Note: the PDK is modified. The flow below ran on IHP SG13G2 with a modified .lib file, in which the cells' delays, pin capacitances and power were randomly rescaled. The results are therefore not those of the original IHP SG13G2. The other PDK files (.lef, .gds, wire RC) are unchanged.

<file path="config.mk">
export PLATFORM = ihp-sg13g2
export DESIGN_NAME = rc_measure_sequencer
export DESIGN_NICKNAME = d
export VERILOG_FILES = /design/src/rtl/rc_tdc_pkg.sv /design/src/rtl/rc_input_sync.sv /design/src/rtl/rc_measure_sequencer.sv
export SDC_FILE = /design/constraint.sdc
export NUM_CORES = 1
export LEC_CHECK = 0
export BUFFER_PORTS_ARGS = -buffer_cell sg13g2_buf_1
export CORE_MARGIN = 24
export CORE_UTILIZATION = 55
export CTS_BUF_LIST = sg13g2_buf_4 sg13g2_buf_8
export DETAILED_ROUTE_END_ITERATION = 10
export HOLD_SLACK_MARGIN = 0.03
export LIB_FILES = /design/modified/sg13g2_stdcell_typ_1p20V_25C.lib
export PLACE_DENSITY = 0.75
export SYNTH_ARGS = -nofsm -noshare
export SYNTH_HDL_FRONTEND = slang
export SYNTH_HIERARCHICAL = 1
export SYNTH_SLANG_ARGS = --single-unit
</file>
<file path="constraint.sdc">
create_clock -name clk -period 2.33 [get_ports clk]
set_clock_uncertainty 0.2 [all_clocks]
set_input_delay 0.5825 -clock clk [delete_from_list [all_inputs] [get_ports clk]]
set_output_delay 0.5825 -clock clk [all_outputs]
set_load 0.005 [all_outputs]
</file>
<file path="src/rtl/rc_tdc_pkg.sv">
// Shared types and defaults for the RC time-to-digital measurement blocks.
package rc_tdc_pkg;

  typedef enum logic [2:0] {
    IDLE,
    PRE_DIS,
    CHARGE,
    DISCHARGE,
    REPORT
  } rc_state_e;

  localparam int CNT_W_DEF    = 24;
  localparam int LOG2_AVG_DEF = 2;

endpackage

</file>
<file path="src/rtl/rc_input_sync.sv">
// Multi-flop synchronizer for asynchronous pin inputs; clears to 0 on reset.
module rc_input_sync #(
  parameter int SYNC_STAGES = 2
) (
  input  logic clk,
  input  logic rst_n,
  input  logic din,
  output logic dout
);

  logic [SYNC_STAGES-1:0] chain;

  always_ff @(posedge clk or negedge rst_n) begin
    if (!rst_n) chain <= '0;
    else        chain <= {chain[SYNC_STAGES-2:0], din};
  end

  assign dout = chain[SYNC_STAGES-1];

endmodule

</file>
<file path="src/rtl/rc_measure_sequencer.sv">
// RC charge/discharge sequencer: times charges to the comparator trip point,
// averages 2^LOG2_AVG samples and hands the result downstream via valid/ready.
//
// state     | meaning
// ----------+---------------------------------------------------------------
// IDLE      | waiting for start, excitation off
// PRE_DIS   | initial discharge before the first charge of a measurement
// CHARGE    | step_set high, counting cycles until the comparator trips
// DISCHARGE | step_set low between samples, minimum DISCHARGE_CYCLES
// REPORT    | averaged result held with result_valid until accepted
module rc_measure_sequencer
  import rc_tdc_pkg::*;
#(
  parameter int               CNT_W            = CNT_W_DEF,
  parameter int               LOG2_AVG         = LOG2_AVG_DEF,
  parameter int               DISCHARGE_CYCLES = 1000,
  parameter logic [CNT_W-1:0] TIMEOUT          = {CNT_W{1'b1}},
  parameter int               SYNC_STAGES      = 2
) (
  input  logic             clk,
  input  logic             rst_n,
  input  logic             start,
  input  logic             continuous,
  input  logic             step_input,
  output logic             step_set,
  output logic             busy,
  output logic [CNT_W-1:0] result,
  output logic             result_valid,
  input  logic             result_ready,
  output logic             timeout_err
);

  localparam int               ACC_W    = CNT_W + LOG2_AVG;
  localparam int               IDX_W    = LOG2_AVG + 1;
  localparam logic [IDX_W-1:0] LAST_IDX = IDX_W'((1 << LOG2_AVG) - 1);
  localparam logic [CNT_W-1:0] DIS_LAST = CNT_W'(DISCHARGE_CYCLES - 1);

  rc_state_e        state_q, state_d;
  logic [CNT_W-1:0] cnt_q, cnt_d;
  logic [ACC_W-1:0] acc_q, acc_d, acc_sum;
  logic [IDX_W-1:0] idx_q, idx_d;
  logic [CNT_W-1:0] result_q, result_d;
  logic             valid_q, valid_d;
  logic             terr_q, terr_d;
  logic             step_q, step_d;
  logic             sin;

  rc_input_sync #(.SYNC_STAGES(SYNC_STAGES)) u_sync (
    .clk  (clk),
    .rst_n(rst_n),
    .din  (step_input),
    .dout (sin)
  );

  assign acc_sum = acc_q + ACC_W'(cnt_q);

  always_comb begin
    state_d  = state_q;
    cnt_d    = cnt_q + 1'b1;
    acc_d    = acc_q;
    idx_d    = idx_q;
    result_d = result_q;
    valid_d  = valid_q;
    terr_d   = terr_q;
    case (state_q)
      IDLE: begin
        cnt_d = '0;
        if (start) begin
          state_d = PRE_DIS;
          terr_d  = 1'b0;
          acc_d   = '0;
          idx_d   = '0;
        end
      end
      PRE_DIS, DISCHARGE: begin
        if (cnt_q >= DIS_LAST && !sin) begin
          state_d = CHARGE;
          cnt_d   = '0;
        end else if (cnt_q == TIMEOUT) begin
          state_d = IDLE;
          terr_d  = 1'b1;
          cnt_d   = '0;
        end
      end
      CHARGE: begin
        if (sin) begin
          acc_d = acc_sum;
          idx_d = idx_q + 1'b1;
          cnt_d = '0;
          if (idx_q == LAST_IDX) begin
            state_d  = REPORT;
            result_d = acc_sum[ACC_W-1:LOG2_AVG];
            valid_d  = 1'b1;
          end else begin
            state_d = DISCHARGE;
          end
        end else if (cnt_q == TIMEOUT) begin
          state_d = IDLE;
          terr_d  = 1'b1;
          cnt_d   = '0;
        end
      end
      REPORT: begin
        cnt_d = '0;
        if (result_ready) begin
          valid_d = 1'b0;
          if (continuous) begin
            state_d = PRE_DIS;
            acc_d   = '0;
            idx_d   = '0;
          end else begin
            state_d = IDLE;
          end
        end
      end
      default: begin
        state_d = IDLE;
        cnt_d   = '0;
      end
    endcase
    // Registered so the pin is glitch-free and still drops asynchronously on reset.
    step_d = (state_d == CHARGE);
  end

  always_ff @(posedge clk or negedge rst_n) begin
    if (!rst_n) begin
      state_q  <= IDLE;
      cnt_q    <= '0;
      acc_q    <= '0;
      idx_q    <= '0;
      result_q <= '0;
      valid_q  <= 1'b0;
      terr_q   <= 1'b0;
      step_q   <= 1'b0;
    end else begin
      state_q  <= state_d;
      cnt_q    <= cnt_d;
      acc_q    <= acc_d;
      idx_q    <= idx_d;
      result_q <= result_d;
      valid_q  <= valid_d;
      terr_q   <= terr_d;
      step_q   <= step_d;
    end
  end

  assign step_set     = step_q;
  assign busy         = (state_q != IDLE);
  assign result       = result_q;
  assign result_valid = valid_q;
  assign timeout_err  = terr_q;

endmodule

</file>
<file path="ihp-sg13g2_excerpts/config.mk">
# From ihp-sg13g2/config.mk (excerpt)
# A value set with ?= is a default, which the design's own settings replace.
export DONT_USE_CELLS += \
sg13g2_lgcp_1 \
sg13g2_sighold \
sg13g2_slgcp_1 \
sg13g2_dfrbp_2
export IO_PLACER_V ?= Metal2
export IO_PLACER_H ?= Metal3
export CORE_MARGIN ?= 17.5
export PLACE_DENSITY ?= 0.65
export MIN_ROUTING_LAYER    ?= Metal2
export MAX_ROUTING_LAYER    ?= Metal5
</file>
<file path="ihp-sg13g2_excerpts/tech.lef">
# From ihp-sg13g2/lef/sg13g2_tech.lef (excerpt)
LAYER Metal1
  TYPE ROUTING ;
  DIRECTION HORIZONTAL ;
  PITCH 0.42 ;
  WIDTH 0.16 ;
END Metal1
LAYER Metal2
  TYPE ROUTING ;
  DIRECTION VERTICAL ;
  PITCH 0.48 ;
  WIDTH 0.20 ;
END Metal2
LAYER Metal3
  TYPE ROUTING ;
  DIRECTION HORIZONTAL ;
  PITCH 0.42 ;
  WIDTH 0.20 ;
END Metal3
LAYER Metal4
  TYPE ROUTING ;
  DIRECTION VERTICAL ;
  PITCH 0.48 ;
  WIDTH 0.20 ;
END Metal4
LAYER Metal5
  TYPE ROUTING ;
  DIRECTION HORIZONTAL ;
  PITCH 0.42 ;
  WIDTH 0.20 ;
END Metal5
# From ihp-sg13g2/lef/sg13g2_stdcell.lef (excerpt)
SITE CoreSite
  CLASS CORE ;
  SIZE 0.48 BY 3.78 ;
END CoreSite
</file>
<file path="ihp-sg13g2_excerpts/setRC.tcl">
# From ihp-sg13g2/setRC.tcl (excerpt)
# Resistance in kohm and capacitance in pF, per um of wire. Final timing uses extracted values instead.
set_layer_rc -layer Metal2 -resistance 2.53519E-03 -capacitance 1.69121E-04
set_layer_rc -layer Metal3 -resistance 1.54329E-03 -capacitance 1.82832E-04
set_layer_rc -layer Metal4 -resistance 6.31424E-04 -capacitance 1.66454E-04
set_layer_rc -layer Metal5 -resistance 6.84051E-04 -capacitance 8.57431E-05
set_wire_rc -signal -resistance 2.07259E-03 -capacitance 1.73072E-04
set_wire_rc -clock -resistance 2.48603E-03 -capacitance 1.44812E-04
</file>
<file path="ihp-sg13g2_excerpts/modified/cells.lib">
/* Modified .lib (not the original IHP SG13G2 values) */
/* An excerpt, not the whole library; the values are the modified ones that the flow read. It holds,
   for a selection of cell families, the type with the most total area after synthesis of run 1. It
   also covers part of the worst setup path after synthesis of run 1. Delay tables are given for
   some arcs of that path, cut to the rows and columns near its slews and loads. Of an arc's
   conditions, only those that set its delay on the path are kept. Further tables are examples, with
   their first few index points only. Everything else is left out. */
/* /design/modified/sg13g2_stdcell_typ_1p20V_25C.lib (modified) */
library (sg13g2_stdcell_typ_1p20V_25C) {
  delay_model : table_lookup;
  capacitive_load_unit (1,pf);
  leakage_power_unit : "1pW";
  time_unit : "1ns";
  voltage_unit : "1V";
  nom_voltage : 1.2;
  power_lut_template (POWER_7x7ds1) {
    variable_1 : input_transition_time;
    variable_2 : total_output_net_capacitance;
  }
  lu_table_template (TIMING_DELAY_7x7ds1) {
    variable_1 : input_net_transition;
    variable_2 : total_output_net_capacitance;
  }
  power_lut_template (passive_POWER_7x1ds1) {
    variable_1 : input_transition_time;
  }
  cell (sg13g2_a21o_1) {
    area : 12.7008;
    cell_leakage_power : 216.866;
    pin (X) {
      direction : "output";
      function : "((A1*A2)+B1)";
    }
    pin (A1) {
      direction : "input";
      capacitance : 0.00228277;
    }
    pin (A2) {
      direction : "input";
      capacitance : 0.00235817;
    }
    pin (B1) {
      direction : "input";
      capacitance : 0.00221057;
    }
  }
  cell (sg13g2_a21oi_2) {
    area : 14.5152;
    pin (Y) {
      direction : "output";
      function : "!((A1*A2)+B1)";
      timing () {
        related_pin : "B1";
        timing_sense : negative_unate;
        timing_type : combinational;
        when : "(A1 * !A2)";
        cell_fall (TIMING_DELAY_7x7ds1) {
          index_1 ("0.0186, 0.0966");
          index_2 ("0.001, 0.0468");
          values ( \
            "0.0190386, 0.0702143", \
            "0.0374893, 0.113989" \
          );
        }
      }
    }
    pin (A1) {
      direction : "input";
      capacitance : 0.00488295;
    }
    pin (A2) {
      direction : "input";
      capacitance : 0.00510744;
    }
    pin (B1) {
      direction : "input";
      capacitance : 0.00473769;
    }
  }
  cell (sg13g2_and2_1) {
    area : 9.072;
    cell_leakage_power : 238.065;
    pin (X) {
      direction : "output";
      function : "(A*B)";
    }
    pin (A) {
      direction : "input";
      capacitance : 0.00249171;
    }
    pin (B) {
      direction : "input";
      capacitance : 0.0024854;
    }
  }
  cell (sg13g2_and4_2) {
    area : 16.3296;
    pin (X) {
      direction : "output";
      function : "(A*B*C*D)";
      timing () {
        related_pin : "D";
        timing_sense : positive_unate;
        timing_type : combinational;
        cell_rise (TIMING_DELAY_7x7ds1) {
          index_1 ("0.0186, 0.0966");
          index_2 ("0.001, 0.0468, 0.078");
          values ( \
            "0.115913, 0.184189, 0.216965", \
            "0.135654, 0.204188, 0.23718" \
          );
        }
      }
    }
    pin (A) {
      direction : "input";
      capacitance : 0.0023262;
    }
    pin (B) {
      direction : "input";
      capacitance : 0.00244273;
    }
    pin (C) {
      direction : "input";
      capacitance : 0.00244058;
    }
    pin (D) {
      direction : "input";
      capacitance : 0.00244716;
    }
  }
  cell (sg13g2_buf_1) {
    area : 7.2576;
    cell_leakage_power : 164.372;
    pin (X) {
      direction : "output";
      function : "A";
    }
    pin (A) {
      direction : "input";
      capacitance : 0.00221812;
    }
  }
  cell (sg13g2_buf_8) {
    area : 23.5872;
    pin (X) {
      direction : "output";
      function : "A";
      timing () {
        related_pin : "A";
        timing_sense : positive_unate;
        timing_type : combinational;
        cell_rise (TIMING_DELAY_7x7ds1) {
          index_1 ("0.0186, 0.0966");
          index_2 ("0.001, 0.1872");
          values ( \
            "0.039668, 0.0913848", \
            "0.0665117, 0.119063" \
          );
        }
      }
    }
    pin (A) {
      direction : "input";
      capacitance : 0.00839446;
    }
  }
  cell (sg13g2_dfrbpq_1) {
    area : 48.9888;
    cell_leakage_power : 867.877;
    pin (Q) {
      direction : "output";
      function : "IQ";
      timing () {
        related_pin : "CLK";
        timing_sense : non_unate;
        timing_type : rising_edge;
        cell_rise (TIMING_DELAY_7x7ds1) {
          index_1 ("0.0186, 0.0966");
          index_2 ("0.001, 0.0234");
          values ( \
            "0.090661, 0.128502", \
            "0.112452, 0.150627" \
          );
        }
      }
    }
    pin (CLK) {
      direction : "input";
      capacitance : 0.00254811;
      internal_power () {
        rise_power (passive_POWER_7x1ds1) {
          index_1 ("0.0186, 0.0966");
          values ( \
            "0.0113782, 0.0109803" \
          );
        }
      }
    }
    pin (D) {
      direction : "input";
      capacitance : 0.00130605;
    }
    pin (RESET_B) {
      direction : "input";
      capacitance : 0.00467973;
    }
    ff (IQ,IQN) {
      clear : "RESET_B'";
      clocked_on : "CLK";
      next_state : "D";
    }
  }
  cell (sg13g2_inv_1) {
    area : 5.4432;
    cell_leakage_power : 63.6332;
    pin (Y) {
      direction : "output";
      function : "!(A)";
      timing () {
        related_pin : "A";
        timing_sense : negative_unate;
        timing_type : combinational;
        cell_rise (TIMING_DELAY_7x7ds1) {
          index_1 ("0.0186, 0.0966, 0.174");
          index_2 ("0.001, 0.0234, 0.039");
          values ( \
            "0.0143953, 0.0594278, 0.0896959", \
            "0.0278834, 0.0891653, 0.120639", \
            "0.0346215, 0.112721, 0.147866" \
          );
        }
      }
    }
    pin (A) {
      direction : "input";
      capacitance : 0.00286745;
    }
  }
  cell (sg13g2_mux2_1) {
    area : 18.144;
    cell_leakage_power : 504.995;
    pin (X) {
      direction : "output";
      function : "(!S*A0)+(S*A1)";
      timing () {
        related_pin : "A0";
        timing_sense : positive_unate;
        timing_type : combinational;
        cell_rise (TIMING_DELAY_7x7ds1) {
          index_1 ("0.0186, 0.0966, 0.174");
          index_2 ("0.001, 0.0234, 0.039");
          values ( \
            "0.0785401, 0.148746, 0.192875", \
            "0.113845, 0.184382, 0.228606", \
            "0.13787, 0.209294, 0.253661" \
          );
        }
      }
    }
    pin (A0) {
      direction : "input";
      capacitance : 0.00230786;
    }
    pin (A1) {
      direction : "input";
      capacitance : 0.00239423;
    }
    pin (S) {
      direction : "input";
      capacitance : 0.00419176;
    }
  }
  cell (sg13g2_nand2_1) {
    area : 7.2576;
    cell_leakage_power : 161.679;
    pin (Y) {
      direction : "output";
      function : "!(A*B)";
    }
    pin (A) {
      direction : "input";
      capacitance : 0.00251076;
    }
    pin (B) {
      direction : "input";
      capacitance : 0.00259096;
    }
  }
  cell (sg13g2_nand4_1) {
    area : 10.8864;
    pin (Y) {
      direction : "output";
      function : "!(A*B*C*D)";
      timing () {
        related_pin : "D";
        timing_sense : negative_unate;
        timing_type : combinational;
        cell_fall (TIMING_DELAY_7x7ds1) {
          index_1 ("0.0186, 0.0966, 0.174");
          index_2 ("0.001, 0.0234, 0.039");
          values ( \
            "0.072172, 0.226974, 0.333592", \
            "0.0946508, 0.252287, 0.359219", \
            "0.110055, 0.272689, 0.380089" \
          );
        }
      }
    }
    pin (A) {
      direction : "input";
      capacitance : 0.0024978;
    }
    pin (B) {
      direction : "input";
      capacitance : 0.002619;
    }
    pin (C) {
      direction : "input";
      capacitance : 0.00263529;
    }
    pin (D) {
      direction : "input";
      capacitance : 0.00260943;
    }
  }
  cell (sg13g2_nor2_1) {
    area : 7.2576;
    cell_leakage_power : 111.117;
    pin (Y) {
      direction : "output";
      function : "!(A+B)";
    }
    pin (A) {
      direction : "input";
      capacitance : 0.00249336;
    }
    pin (B) {
      direction : "input";
      capacitance : 0.00239363;
    }
  }
  cell (sg13g2_nor4_2) {
    area : 21.7728;
    pin (Y) {
      direction : "output";
      function : "!(A+B+C+D)";
      timing () {
        related_pin : "A";
        timing_sense : negative_unate;
        timing_type : combinational;
        cell_rise (TIMING_DELAY_7x7ds1) {
          index_1 ("0.0186, 0.0966");
          index_2 ("0.001, 0.0468, 0.078");
          values ( \
            "0.0700585, 0.243252, 0.359411", \
            "0.0860958, 0.259636, 0.376212" \
          );
        }
      }
    }
    pin (A) {
      direction : "input";
      capacitance : 0.00472228;
    }
    pin (B) {
      direction : "input";
      capacitance : 0.00468807;
    }
    pin (C) {
      direction : "input";
      capacitance : 0.00465109;
    }
    pin (D) {
      direction : "input";
      capacitance : 0.00453786;
    }
  }
  cell (sg13g2_o21ai_1) {
    area : 9.072;
    cell_leakage_power : 231.751;
    pin (Y) {
      direction : "output";
      function : "!((A1+A2)*B1)";
      timing () {
        related_pin : "B1";
        timing_sense : negative_unate;
        timing_type : combinational;
        when : "(!A1 * A2)";
        cell_fall (TIMING_DELAY_7x7ds1) {
          index_1 ("0.0186, 0.0966");
          index_2 ("0.001, 0.0234");
          values ( \
            "0.0287005, 0.117896", \
            "0.0482396, 0.155011" \
          );
        }
      }
      internal_power () {
        related_pin : "B1";
        rise_power (POWER_7x7ds1) {
          index_1 ("0.0186, 0.0966, 0.174");
          index_2 ("0.001, 0.0234");
          values ( \
            "0.00203685, 0.00265452", \
            "0.00185239, 0.00237064", \
            "0.00203072, 0.00219666" \
          );
        }
      }
    }
    pin (A1) {
      direction : "input";
      capacitance : 0.00276467;
    }
    pin (A2) {
      direction : "input";
      capacitance : 0.00273929;
    }
    pin (B1) {
      direction : "input";
      capacitance : 0.0026319;
    }
  }
  cell (sg13g2_or2_1) {
    area : 9.072;
    cell_leakage_power : 211.407;
    pin (X) {
      direction : "output";
      function : "(A+B)";
      timing () {
        related_pin : "A";
        timing_sense : positive_unate;
        timing_type : combinational;
        cell_rise (TIMING_DELAY_7x7ds1) {
          index_1 ("0.0186, 0.0966");
          index_2 ("0.001, 0.0234, 0.039");
          values ( \
            "0.038893, 0.0844153, 0.114384", \
            "0.064536, 0.110419, 0.140425" \
          );
        }
      }
    }
    pin (A) {
      direction : "input";
      capacitance : 0.001975;
    }
    pin (B) {
      direction : "input";
      capacitance : 0.0018377;
    }
  }
  cell (sg13g2_xnor2_1) {
    area : 14.5152;
    cell_leakage_power : 192.819;
    pin (Y) {
      direction : "output";
      function : "!(A^B)";
      timing () {
        related_pin : "A";
        timing_sense : non_unate;
        timing_type : combinational;
        cell_rise (TIMING_DELAY_7x7ds1) {
          index_1 ("0.0186, 0.0966, 0.174");
          index_2 ("0.001, 0.0234");
          values ( \
            "0.0435169, 0.149132", \
            "0.0655502, 0.174866", \
            "0.0792378, 0.197094" \
          );
        }
      }
      internal_power () {
        related_pin : "B";
        rise_power (POWER_7x7ds1) {
          index_1 ("0.0186, 0.0966");
          index_2 ("0.001, 0.0234, 0.039");
          values ( \
            "0.00763647, 0.00760474, 0.00743148", \
            "0.00731277, 0.00746412, 0.00742734" \
          );
        }
      }
    }
    pin (A) {
      direction : "input";
      capacitance : 0.00590288;
    }
    pin (B) {
      direction : "input";
      capacitance : 0.00534273;
    }
  }
}
</file>
The following results are with the modified .lib, not the original.
# Cells and area after synthesis of run 1, for the excerpt's cell types
# cell count total_area_um2
set synth_cells_by_type {}
lappend synth_cells_by_type {dfrbpq_1 85 4164.0}
lappend synth_cells_by_type {xnor2_1 60 870.9}
lappend synth_cells_by_type {o21ai_1 74 671.3}
lappend synth_cells_by_type {nand2_1 75 544.3}
lappend synth_cells_by_type {nor2_1 69 500.8}
lappend synth_cells_by_type {a21o_1 26 330.2}
lappend synth_cells_by_type {buf_1 31 225.0}
lappend synth_cells_by_type {buf_8 8 188.7}
lappend synth_cells_by_type {inv_1 33 179.6}
lappend synth_cells_by_type {and2_1 7 63.5}
lappend synth_cells_by_type {nand4_1 5 54.4}
lappend synth_cells_by_type {or2_1 6 54.4}
lappend synth_cells_by_type {a21oi_2 3 43.5}
lappend synth_cells_by_type {nor4_2 2 43.5}
lappend synth_cells_by_type {mux2_1 1 18.1}
lappend synth_cells_by_type {and4_2 1 16.3}
lappend synth_cells_by_type {{types not in the excerpt (18)} 149 1607.2}
lappend synth_cells_by_type {{all cells} 635 9576.1}

# Cell delays on the worst setup path before layout of run 1
# OpenSTA, ideal clock, no wires.
dict set report synth_path_start {
  kind {flip-flop to flip-flop}
  launch_clock_arrival_ns 0.0000
}
# cell arc edge_in_out input_slew_ns fanout load_pF cell_delay_ns
set synth_path_arcs {}
lappend synth_path_arcs {dfrbpq_1 {CLK -> Q} {rise -> rise} 0.0000 1 0.0170 0.1124}
lappend synth_path_arcs {buf_16 {A -> X} {rise -> rise} 0.0455 7 0.0248 0.0523}
lappend synth_path_arcs {nand3_1 {C -> Y} {rise -> fall} 0.0152 3 0.0098 0.0948}
lappend synth_path_arcs {nor4_2 {A -> Y} {fall -> rise} 0.0920 4 0.0135 0.1324}
lappend synth_path_arcs {nand4_1 {D -> Y} {rise -> fall} 0.1118 2 0.0098 0.1600}
lappend synth_path_arcs {nor2_2 {B -> Y} {fall -> rise} 0.1266 4 0.0133 0.0656}
lappend synth_path_arcs {and4_1 {D -> X} {rise -> rise} 0.0558 1 0.0085 0.1248}
lappend synth_path_arcs {buf_8 {A -> X} {rise -> rise} 0.0414 4 0.0133 0.0510}
lappend synth_path_arcs {and4_2 {D -> X} {rise -> rise} 0.0152 3 0.0108 0.1296}
lappend synth_path_arcs {nand4_1 {D -> Y} {rise -> fall} 0.0394 2 0.0098 0.1392}
lappend synth_path_arcs {nor2_2 {B -> Y} {fall -> rise} 0.1258 3 0.0102 0.0580}
lappend synth_path_arcs {a21oi_2 {B1 -> Y} {rise -> fall} 0.0486 1 0.0046 0.0310}
lappend synth_path_arcs {a21oi_2 {B1 -> Y} {fall -> rise} 0.0339 2 0.0052 0.0550}
lappend synth_path_arcs {o21ai_1 {B1 -> Y} {rise -> fall} 0.0474 1 0.0013 0.0372}
dict set report synth_path_end {
  arrival_time_ns 1.2434
  t_required_ns 2.0590
  path_slack_ns 0.8155
}

The following results are with the modified .lib, not the original.
==> metrics.md, run 1 <==
| Metric | Value |
|---|---|
| Final TNS setup | `0 ps` |
| Unrepaired setup endpoints after global routing | `no` |
| Simple-Gate Fraction of Synth Area | `20.9%` |
| Post-Layout Cell Count | `734` |
| Antenna violations before repair | `0` |
| Xor/xnor share of the synthesized area | `11.2%` |
| Port Buf Inserts | `33` |
| Antenna diodes | `0` |
| Post-synthesis compound-gate area fraction | `15.7%` |
| Worst vdd ir | `2880 uV` |
| Yosys top cell by area | `dfrbpq_1` |
| Achievable Freq | `530 MHz` |
| CP Data Required Time | `2290 ps` |
| Top cell by count, worst path | `o21ai_1` |
| Tap cells | `0` |
| Min-delay worst type | `reg2reg` |
| Critical-path top delay cell | `dlygate4sd3_1` |
| Postcts setup bufs | `0` |
| Crit path cell chain | `buf_1, nand2_1, a221oi_1, or3_1, a21o_1, nand3_1, a21oi_1, o21ai_1, xnor2_1, nor2_1, o21ai_1, o21ai_1, dlygate4sd3_1` |
| Area contributors post-synth | `dfrbpq_1, xnor2_1, o21ai_1` |
| Post-Syn Area per Cell | `15.1 um2` |
| Number of max-cap violations | `0` |
| Global route overflow | `0` |
| IO Pins | `34` |
| Routed Antenna Nets | `0` |
| Layout cell share with drive strength beyond 1 | `3.81%` |
| Worst-path clk slew | `20 ps` |
| Largest family of logic cells by synthesized area | `simple AND/OR/NAND/NOR gates` |
| Standard-cell rows | `34` |
| CTS tree | `built` |
| First-pass GRT wire length | `27800 um` |
| CP Capture Point | `acc_q[13]` |
| Register area share after synthesis | `43.5%` |
| WP data arrival | `1850 ps` |
| # DRC | `0` |
| Most frequent cell after synthesis | `dfrbpq_1` |
| Post-DP HPWL | `12300 um` |
| Die ar. | `32400 um2` |
| Post-synthesis mux area share | `0.189%` |
| Max Slew Vio Count | `0` |
| Net Sw Frac | `16.3%` |
| Clock Tree Root | `buf_4` |
| Status | `complete, but fails checks` |
| Crit start category | `flip-flop` |
| Synthesized flop and latch total | `85` |
| Yosys cell types | `34` |
| Initial core utilization | `56.7%` |
| Period minus WS final | `1890 ps` |
| FF-to-FF End | `acc_q[13]` |
| Commonest cells post-synth | `dfrbpq_1, nand2_1, o21ai_1, nor2_1, xnor2_1` |
| R2R cell count | `13` |
| Crit path max fanout | `7` |
| Reg2Reg Setup Slack | `440 ps` |
| DRT Pass-1 Iters | `4` |
| Setup-failing EPs final | `0` |
| Crit-path max cell delay | `260 ps` |
| Drt wl/cell | `22.8 um` |
| Post-synth top area share | `43.5%` |
| Setup crit end kind | `flip-flop` |
| Failing checks | `max-fanout violations` |
| Htree depth | `4` |
| Slew headroom | `90.9%` |
| Clock Power Share | `28.6%` |
| Comb power frac | `8.9%` |
| Initial drt markers | `249` |
| Lkg Pwr | `714 nW` |
| Reg2reg start | `cnt_q[2]` |
| Clock Tree Buf Depth | `2` |
| Fin nets | `731` |
| Synthesized Nets | `641` |
| Core ar. | `16900 um2` |
| P&R area growth vs syn | `12.7%` |
| Total number of vias | `4538` |
| PostCTS Resize Cnt | `0` |
| Syn Std Cell Area | `9580 um2` |
| Switching power | `0.571 mW` |
| Routed wire length | `16700 um` |
| Critical Path Source | `cnt_q[2]` |
| Largest net degree at the start of global routing | `17` |
| Final Hold Vio Count | `0` |
| Tcrit/Tclk final | `81.0%` |
| Cells after synthesis | `635` |
| Die width | `180 um` |
| Num Clock Sinks | `85` |
| Seq pwr share | `62.5%` |
| Max-fanout violation count | `1` |
| Hold Buf Count CTS | `50` |
| Pwr Density | `326 nW/um2` |
| Number of global-route vias before repair | `4546` |
| Placed Instances | `656` |
| Slew of the pin with the lowest slew margin | `229 ps` |
| GRT Overall Usage | `7.34%` |
| Placer Congestion | `0.460` |
| Internal power | `2.94 mW` |
| Via density | `6.18` |
| Most common flop cell mapped by yosys | `dfrbpq_1` |
| Yosys synthesis warning count | `4` |
| TritonCTS buffer count | `17` |
| WS Path Type | `reg2reg` |
| Clock Latency Late Sink | `230 ps` |
| Die Y | `180 um` |
## metrics by stage
stage / utilization, % / instance area, um2 / hold slack [ps] / power, mW / worst slack (ps)
after floorplan: - / 9580 / -94.9 / 2.45 / 816
after global placement: 56.3 / 9520 / -94.4 / 2.44 / 637
after detailed placement: 56.3 / 9520 / -93.6 / 2.45 / 575
after CTS: 63.8 / 10800 / 30.4 / 3.53 / 479
after global routing: 63.8 / 10800 / 40.1 / 3.64 / 279
final: 63.8 / 10800 / 26.8 / 3.51 / 442
## worst min-delay path by stage
stage	start	end	slack, ps	depth (start not counted)
floorplan	u_sync/chain[0]	u_sync/chain[1]	-90	0
detailed placement	u_sync/chain[0]	u_sync/chain[1]	-90	0
global placement	u_sync/chain[0]	u_sync/chain[1]	-90	0
finish	cnt_q[9]	cnt_q[9]	30	2
global route	cnt_q[0]	acc_q[0]	40	2
CTS	acc_q[18]	acc_q[18]	30	2
## registers in the layout, summed over array words and instances (netlist names), 2 cells and up
name          count
idx_q             3
acc_q            26
state_q           3
cnt_q            24
result           24
u_sync/chain      2
## kinds of logic (layout without fill, tap and decap cells)
kind of cell              Yosys count  count (layout)
and+or+nand+nor                   237             237
AOI/OAI and AO/OA                 147             147
buffers and inverters              91             190
DFF                                85              85
xor gates and xnor gates           74              74
muxes                               1               1
## placed cells by master, fill, tap and decap left out, drive strengths merged, types with 26 or more instances in the layout
master,count
a21o,26
a21oi,30
buf,96
dfrbpq,85
dlygate4sd3,50
inv,44
nand2,76
nor2,71
nor3,27
o21ai,74
xnor2,60
## layout make-up
class	count	area (um2)
Clock buffer	17	392
Timing Repair Buffer	129	1390
Sequential cell	85	4160
Clock inverter	11	59.9
Multi-Input combinational cell	459	4600
Fill cell	828	6110
Inverter	33	180
## worst max-delay path: cells and delay by family, from the launching register on
family                 cells  cell delay (ps)
AND/OR/NAND/NOR            4              300
XOR/XNOR                   1              150
AO/OA/AOI/OAI              6              710
flip-flops                 1              120
buffers and inverters      2              360
## power by group through the flow
| stage | clock network (mW) | logic [mW] | registers [mW] |
|---|---|---|---|
| final | 1.00 | 0.313 | 2.20 |
| after CTS | 1.02 | 0.313 | 2.19 |
| after detailed placement | 0 | 0.238 | 2.21 |
| after global routing | 1.08 | 0.350 | 2.20 |
| after global placement | 0 | 0.231 | 2.21 |
| after floorplan | 0 | 0.273 | 2.17 |
## metal layers
metal	wire length, um	vias up	track usage (%)
Metal1	-	2368	-
Metal2	9360	2025	19.7
Metal3	6570	142	10.5
Metal4	761	3	0.298
Metal5	34	-	0
No activity file was read; power rests on OpenSTA's default activity.
==> run 2: changes to the inputs <==
- clock period: 2.33 -> 1.9 ns (I/O delays scaled with it)
The following results are with the modified .lib, not the original.
==> run 2 against run 1 <==
Effect of this change:
- the run still ends with max-fanout violations unresolved
- clock power rose by 25%
- wire length rose by 1.9%
- setup slack got worse by 240 ps
- power rose by 23%
- first-iteration DRC count rose by 14%
- die area did not move
- maximum frequency rose by 11%
- critical path depth fell by 1
- count of clock-buffer cells in the layout did not move
- highest routed layer unchanged
==> metrics.md, run 2 (synthesized netlist as in run 1, its figures left out) <==
| Metric | Value |
|---|---|
| Placer Congestion | `0.458` |
| Area of placed instances | `9520 um2` |
| Routed wl Metal3 | `6670 um` |
| Worst-path clk slew | `20 ps` |
| Switching power | `0.729 mW` |
| Pwr Density | `401 nW/um2` |
| Critical Path Source | `acc_q[8]` |
| Metal2 wire length | `9420 um` |
| IO Pins | `34` |
| Clock Tree Buf Depth | `2` |
| Area occupied by multi-input gates | `4600 um2` |
| Period minus WS final | `1700 ps` |
| Post-Layout Cell Count | `737` |
| Slew of the pin with the lowest slew margin | `201 ps` |
| Crit-path max cell delay | `180 ps` |
| Clock Tree Root | `buf_4` |
| Crit path cell chain | `nand3_1, a21o_1, and4_1, nor4_2, a21o_1, a21o_1, a22oi_1, buf_1, nor2_1, nor4_1, mux2_1, nand3b_1` |
| CP Data Required Time | `1860 ps` |
| First-pass GRT wire length | `28100 um` |
| Number of max-cap violations | `0` |
| Clock Latency Late Sink | `230 ps` |
| Fin util | `63.9%` |
| Via density | `6.33` |
| Net Sw Frac | `16.8%` |
| Antenna violations before repair | `0` |
| R2R cell count | `12` |
| Comb power frac | `8.7%` |
| Commonest non-fill, non-tap cells in the layout | `dfrbpq_1, buf_1, nand2_1, o21ai_1, nor2_1` |
| Crit start category | `flip-flop` |
| Tap cells | `0` |
| Post-DP HPWL | `12200 um` |
| P&R area growth vs syn | `12.8%` |
| Max Slew Vio Count | `0` |
| Die Y | `180 um` |
| Lkg Pwr | `704 nW` |
| Max-fanout violation count | `1` |
| Seq pwr share | `62.4%` |
| Initial core utilization | `56.7%` |
| Max reg flops | `26` |
| Core ar. | `16900 um2` |
| Largest reg by FF count | `acc_q` |
| Highest metal used | `Metal5` |
| Routed Antenna Nets | `0` |
| Layout cell share with drive strength beyond 1 | `3.66%` |
| Die ar. | `32400 um2` |
| Failing checks | `max-fanout violations` |
| Clock Power Share | `28.9%` |
| Setup crit end kind | `flip-flop` |
| WS Path Type | `reg2reg` |
| GRT Overall Usage | `7.48%` |
| CP Capture Point | `acc_q[22]` |
| DRT Pass-1 Iters | `4` |
| Most common cell after layout, fill and taps aside | `dfrbpq_1` |
| Top cell by count, worst path | `a21o_1` |
| Global route overflow | `0` |
| Initial drt markers | `283` |
| Fin nets | `734` |
| Unrepaired setup endpoints after global routing | `no` |
| Final TNS setup | `0 ps` |
| TritonCTS buffer count | `17` |
| Standard-cell rows | `34` |
| Total number of vias | `4665` |
| CTS tree | `built` |
| Port Buf Inserts | `33` |
| Internal power | `3.60 mW` |
| Reg2reg start | `acc_q[8]` |
| Slew headroom | `92.0%` |
| Die width | `180 um` |
| Htree depth | `4` |
| Largest net degree at the start of global routing | `17` |
| Critical-path top delay cell | `nor4_2` |
| Status | `complete, but fails checks` |
| Antenna diodes | `0` |
| Reg2Reg Setup Slack | `200 ps` |
| Metal4 wire len | `948 um` |
| # DRC | `0` |
| Post-route cell area | `10800 um2` |
| FF-to-FF End | `acc_q[22]` |
| WP data arrival | `1660 ps` |
| Min-delay worst type | `reg2reg` |
| Crit path max fanout | `7` |
| WHS | `29.8 ps` |
| Worst vdd ir | `4340 uV` |
| Reg area | `4160 um2` |
| Tcrit/Tclk final | `89.5%` |
| Num Clock Sinks | `85` |
| Achievable Freq | `588 MHz` |
| Setup-failing EPs final | `0` |
| Routed wire length | `17000 um` |
| Final Hold Vio Count | `0` |
| Placed Instances | `657` |
| FILL cells | `857` |
| Drt wl/cell | `23.1 um` |
| Number of global-route vias before repair | `4570` |
[run 2: metal layers]
layer / track usage (%) / up-vias
Metal1: - / 2374
Metal2: 20.8 / 2129
Metal3: 10.2 / 160
Metal4: 0.199 / 2
Metal5: 0 / -
[run 2: worst min-delay path by stage]
stage,from,end,slack [ps],depth (start not counted)
finish,acc_q[25],acc_q[25],30,2
global placement,u_sync/chain[0],u_sync/chain[1],-90,0
CTS,acc_q[19],acc_q[19],30,1
detailed placement,u_sync/chain[0],u_sync/chain[1],-90,0
global route,acc_q[16],acc_q[16],50,2
floorplan,u_sync/chain[0],u_sync/chain[1],-90,0
[run 2: cell type report]
cell class | instances | area share, %
multi-input combinational | 459 | 42.6
clock inverter | 11 | 0.554
timing repair buffer | 132 | 13.0
sequential | 85 | 38.6
clock buffer | 17 | 3.63
inverter | 33 | 1.66
[run 2: worst max-delay path: cells and delay by family (launching register included)]
kind / cells / cell delay [ps]
and+or+nand+nor: 6 / 560
DFF: 1 / 140
AOI/OAI and AO/OA: 4 / 540
buffers and inverters: 1 / 70
muxes: 1 / 110
[run 2: timing repair]
item                                   4_1_cts  5_1_grt
setup buffers                                0        3
hold buffers                                49        0
setup endpoints to repair                    0        2
endpoints found under the hold margin       47        0
gates resized for setup                      0        1
[run 2: power by group through the flow]
stage               logic (mW)  clock network [mW]  registers, mW
finish                   0.379                1.25           2.70
global route             0.423                1.35           2.71
CTS                      0.376                1.27           2.70
detailed placement       0.288                   0           2.72
global placement         0.279                   0           2.71
floorplan                0.335                   0           2.66
[run 2: stage by stage]
step	power, mW	setup slack, ps
floorplan	3.00	386
global placement	2.99	211
detailed placement	3.01	79.0
CTS	4.35	104
global route	4.49	49.5
finish	4.33	199
==> run 3: changes to the inputs <==
- REMOVE_ABC_BUFFERS: default -> 1
The following results are with the modified .lib, not the original.
==> run 3 against run 2 <==
Effect of this change:
- critical path type unchanged
- setup slack got worse by 77 ps
- worst hold slack got worse by 2.1 ps
- utilization is 0.14 points higher
- the flow still finishes with violations (max-fanout violations)
- wire length down 0.58%
- final cell count grew 0.14%
- maximum frequency decreased by 4.4%
- critical path depth is the same
- largest cell class unchanged
- sequential share of layout area down 0.084 points
- sequential power about the same
- flip-flop and latch count unchanged
- die area is the same
==> metrics.md, run 3 (synthesized netlist as in run 1, its figures left out) <==
| Metric | Value |
|---|---|
| Status | `complete, but fails checks` |
| Failing checks | `max-fanout violations` |
| Layout cell share with drive strength beyond 1 | `4.20%` |
| Final Hold Vio Count | `0` |
| Setup-failing EPs final | `0` |
| Die ar. | `32400 um2` |
| CP Data Required Time | `1850 ps` |
| Post-Layout Cell Count | `738` |
| Die Y | `180 um` |
| Commonest non-fill, non-tap cells in the layout | `dfrbpq_1, buf_1, nand2_1, o21ai_1, nor2_1` |
| HP Start | `acc_q[12]` |
| Pwr Density | `399 nW/um2` |
| Max-fanout violation count | `1` |
| FILL cells | `897` |
| Global route overflow | `0` |
| # DRC | `0` |
| GRT Overall Usage | `7.34%` |
| Min-delay worst type | `reg2reg` |
| R2R cell count | `12` |
| Routed wire length | `16900 um` |
| Reg2Reg Setup Slack | `120 ps` |
| Most common cell after layout, fill and taps aside | `dfrbpq_1` |
| Number of max-cap violations | `0` |
| DRT Pass-1 Iters | `4` |
| Internal power | `3.60 mW` |
| Port Buf Inserts | `33` |
| Largest net degree at the start of global routing | `17` |
| Num Clock Sinks | `85` |
| Switching power | `0.722 mW` |
| Slew headroom | `86.9%` |
| Drt wl/cell | `23.0 um` |
| WP data arrival | `1730 ps` |
| Antenna diodes | `0` |
| Net Sw Frac | `16.7%` |
| Worst vdd ir | `6550 uV` |
| Post-DP HPWL | `12400 um` |
| CP Capture Point | `acc_q[22]` |
| Fin nets | `735` |
| Number of global-route vias before repair | `4638` |
| Largest reg by FF count | `acc_q` |
| Core ar. | `16900 um2` |
| Placer Congestion | `0.466` |
| CTS tree | `built` |
| Reg2reg start | `cnt_q[2]` |
| Clock Tree Buf Depth | `2` |
| WS Path Type | `reg2reg` |
| Achievable Freq | `562 MHz` |
| Comb power frac | `8.6%` |
| Slew of the pin with the lowest slew margin | `328 ps` |
| Period minus WS final | `1780 ps` |
| Worst-path clk slew | `20 ps` |
| Seq pwr share | `62.5%` |
| Tap cells | `0` |
| Unrepaired setup endpoints after global routing | `no` |
| Lkg Pwr | `686 nW` |
| Htree depth | `4` |
| Initial drt markers | `339` |
| Crit path max fanout | `7` |
| Clock Latency Late Sink | `230 ps` |
| Initial core utilization | `56.7%` |
| Routed Antenna Nets | `0` |
| Tcrit/Tclk final | `93.6%` |
| Crit start category | `flip-flop` |
| Setup crit end kind | `flip-flop` |
| Clock Tree Root | `buf_4` |
| WHS | `27.7 ps` |
| TritonCTS buffer count | `17` |
| Critical Path Source | `cnt_q[2]` |
| Max reg flops | `26` |
| Placed Instances | `658` |
| Total number of vias | `4609` |
| Via density | `6.25` |
| Die width | `180 um` |
| Clock Power Share | `28.9%` |
| FF-to-FF End | `acc_q[22]` |
| First-pass GRT wire length | `28000 um` |
| P&R area growth vs syn | `13.0%` |
| Max Slew Vio Count | `0` |
| IO Pins | `34` |
| Final TNS setup | `0 ps` |
| Antenna violations before repair | `0` |
| Standard-cell rows | `34` |
run 3: what timing repair did:
item                                    4_1_cts  5_1_grt
endpoints found under the setup margin        0        5
hold endpoints to repair                     43        0
setup buffers                                 0        4
hold buffers                                 48        0
resized for setup                             0        2
run 3: how the worst min path moves through the flow:
| stage | end | slack [ps] | cells after the start |
|---|---|---|---|
| floorplan | u_sync/chain[1] | -90 | 0 |
| CTS | acc_q[21] | 30 | 2 |
| finish | acc_q[12] | 30 | 2 |
| global route | acc_q[2] | 40 | 1 |
| detailed placement | u_sync/chain[1] | -90 | 0 |
| global placement | u_sync/chain[1] | -90 | 0 |
run 3: area by class of cell:
cell class,instances,area [um2],share of cell area (%)
clock buffers,17,392,3.62
clock inverters,11,59.9,0.553
inverters,33,180,1.66
multi-input cells,459,4610,42.6
flip-flops and latches,85,4160,38.5
repair buffers,133,1420,13.1
run 3: through the flow:
stage / setup WS, ps / total power [mW] / instance area (um2) / utilization, %
6_report: 122 / 4.32 / 10800 / 64.0
5_1_grt: 6.00 / 4.46 / 10800 / 64.0
4_1_cts: 135 / 4.32 / 10800 / 63.7
3_5_place_dp: 162 / 3.01 / 9540 / 56.4
3_3_place_gp: 227 / 2.99 / 9540 / 56.4
2_1_floorplan: 256 / 2.90 / 8940 / -
run 3: power groups by stage:
stage               Clock, mW  Combinational [mW]  Sequential, mW
detailed placement          0               0.291            2.72
floorplan                   0               0.188            2.71
global placement            0               0.282            2.71
global route             1.34               0.411            2.71
CTS                      1.26               0.370            2.69
finish                   1.25               0.373            2.70
run 3: metal layers:
layer	wire, um	global-route usage (%)	vias up
Metal1	-	-	2377
Metal2	9250	19.2	2128
Metal3	7190	11.0	102
Metal4	474	0.142	2
Metal5	28	0	-
run 3: critical path, stage by stage, from the launching register on:
cell and delay [ps]:
dfrbpq_1 120, buf_1 100, nand2_1 60, a221oi_1 180, or3_1 120, a21o_1 170, a21o_1 150, a21o_1 130
a22oi_1 70, buf_4 70, a21oi_2 90, mux2_1 180, nand3b_1 80
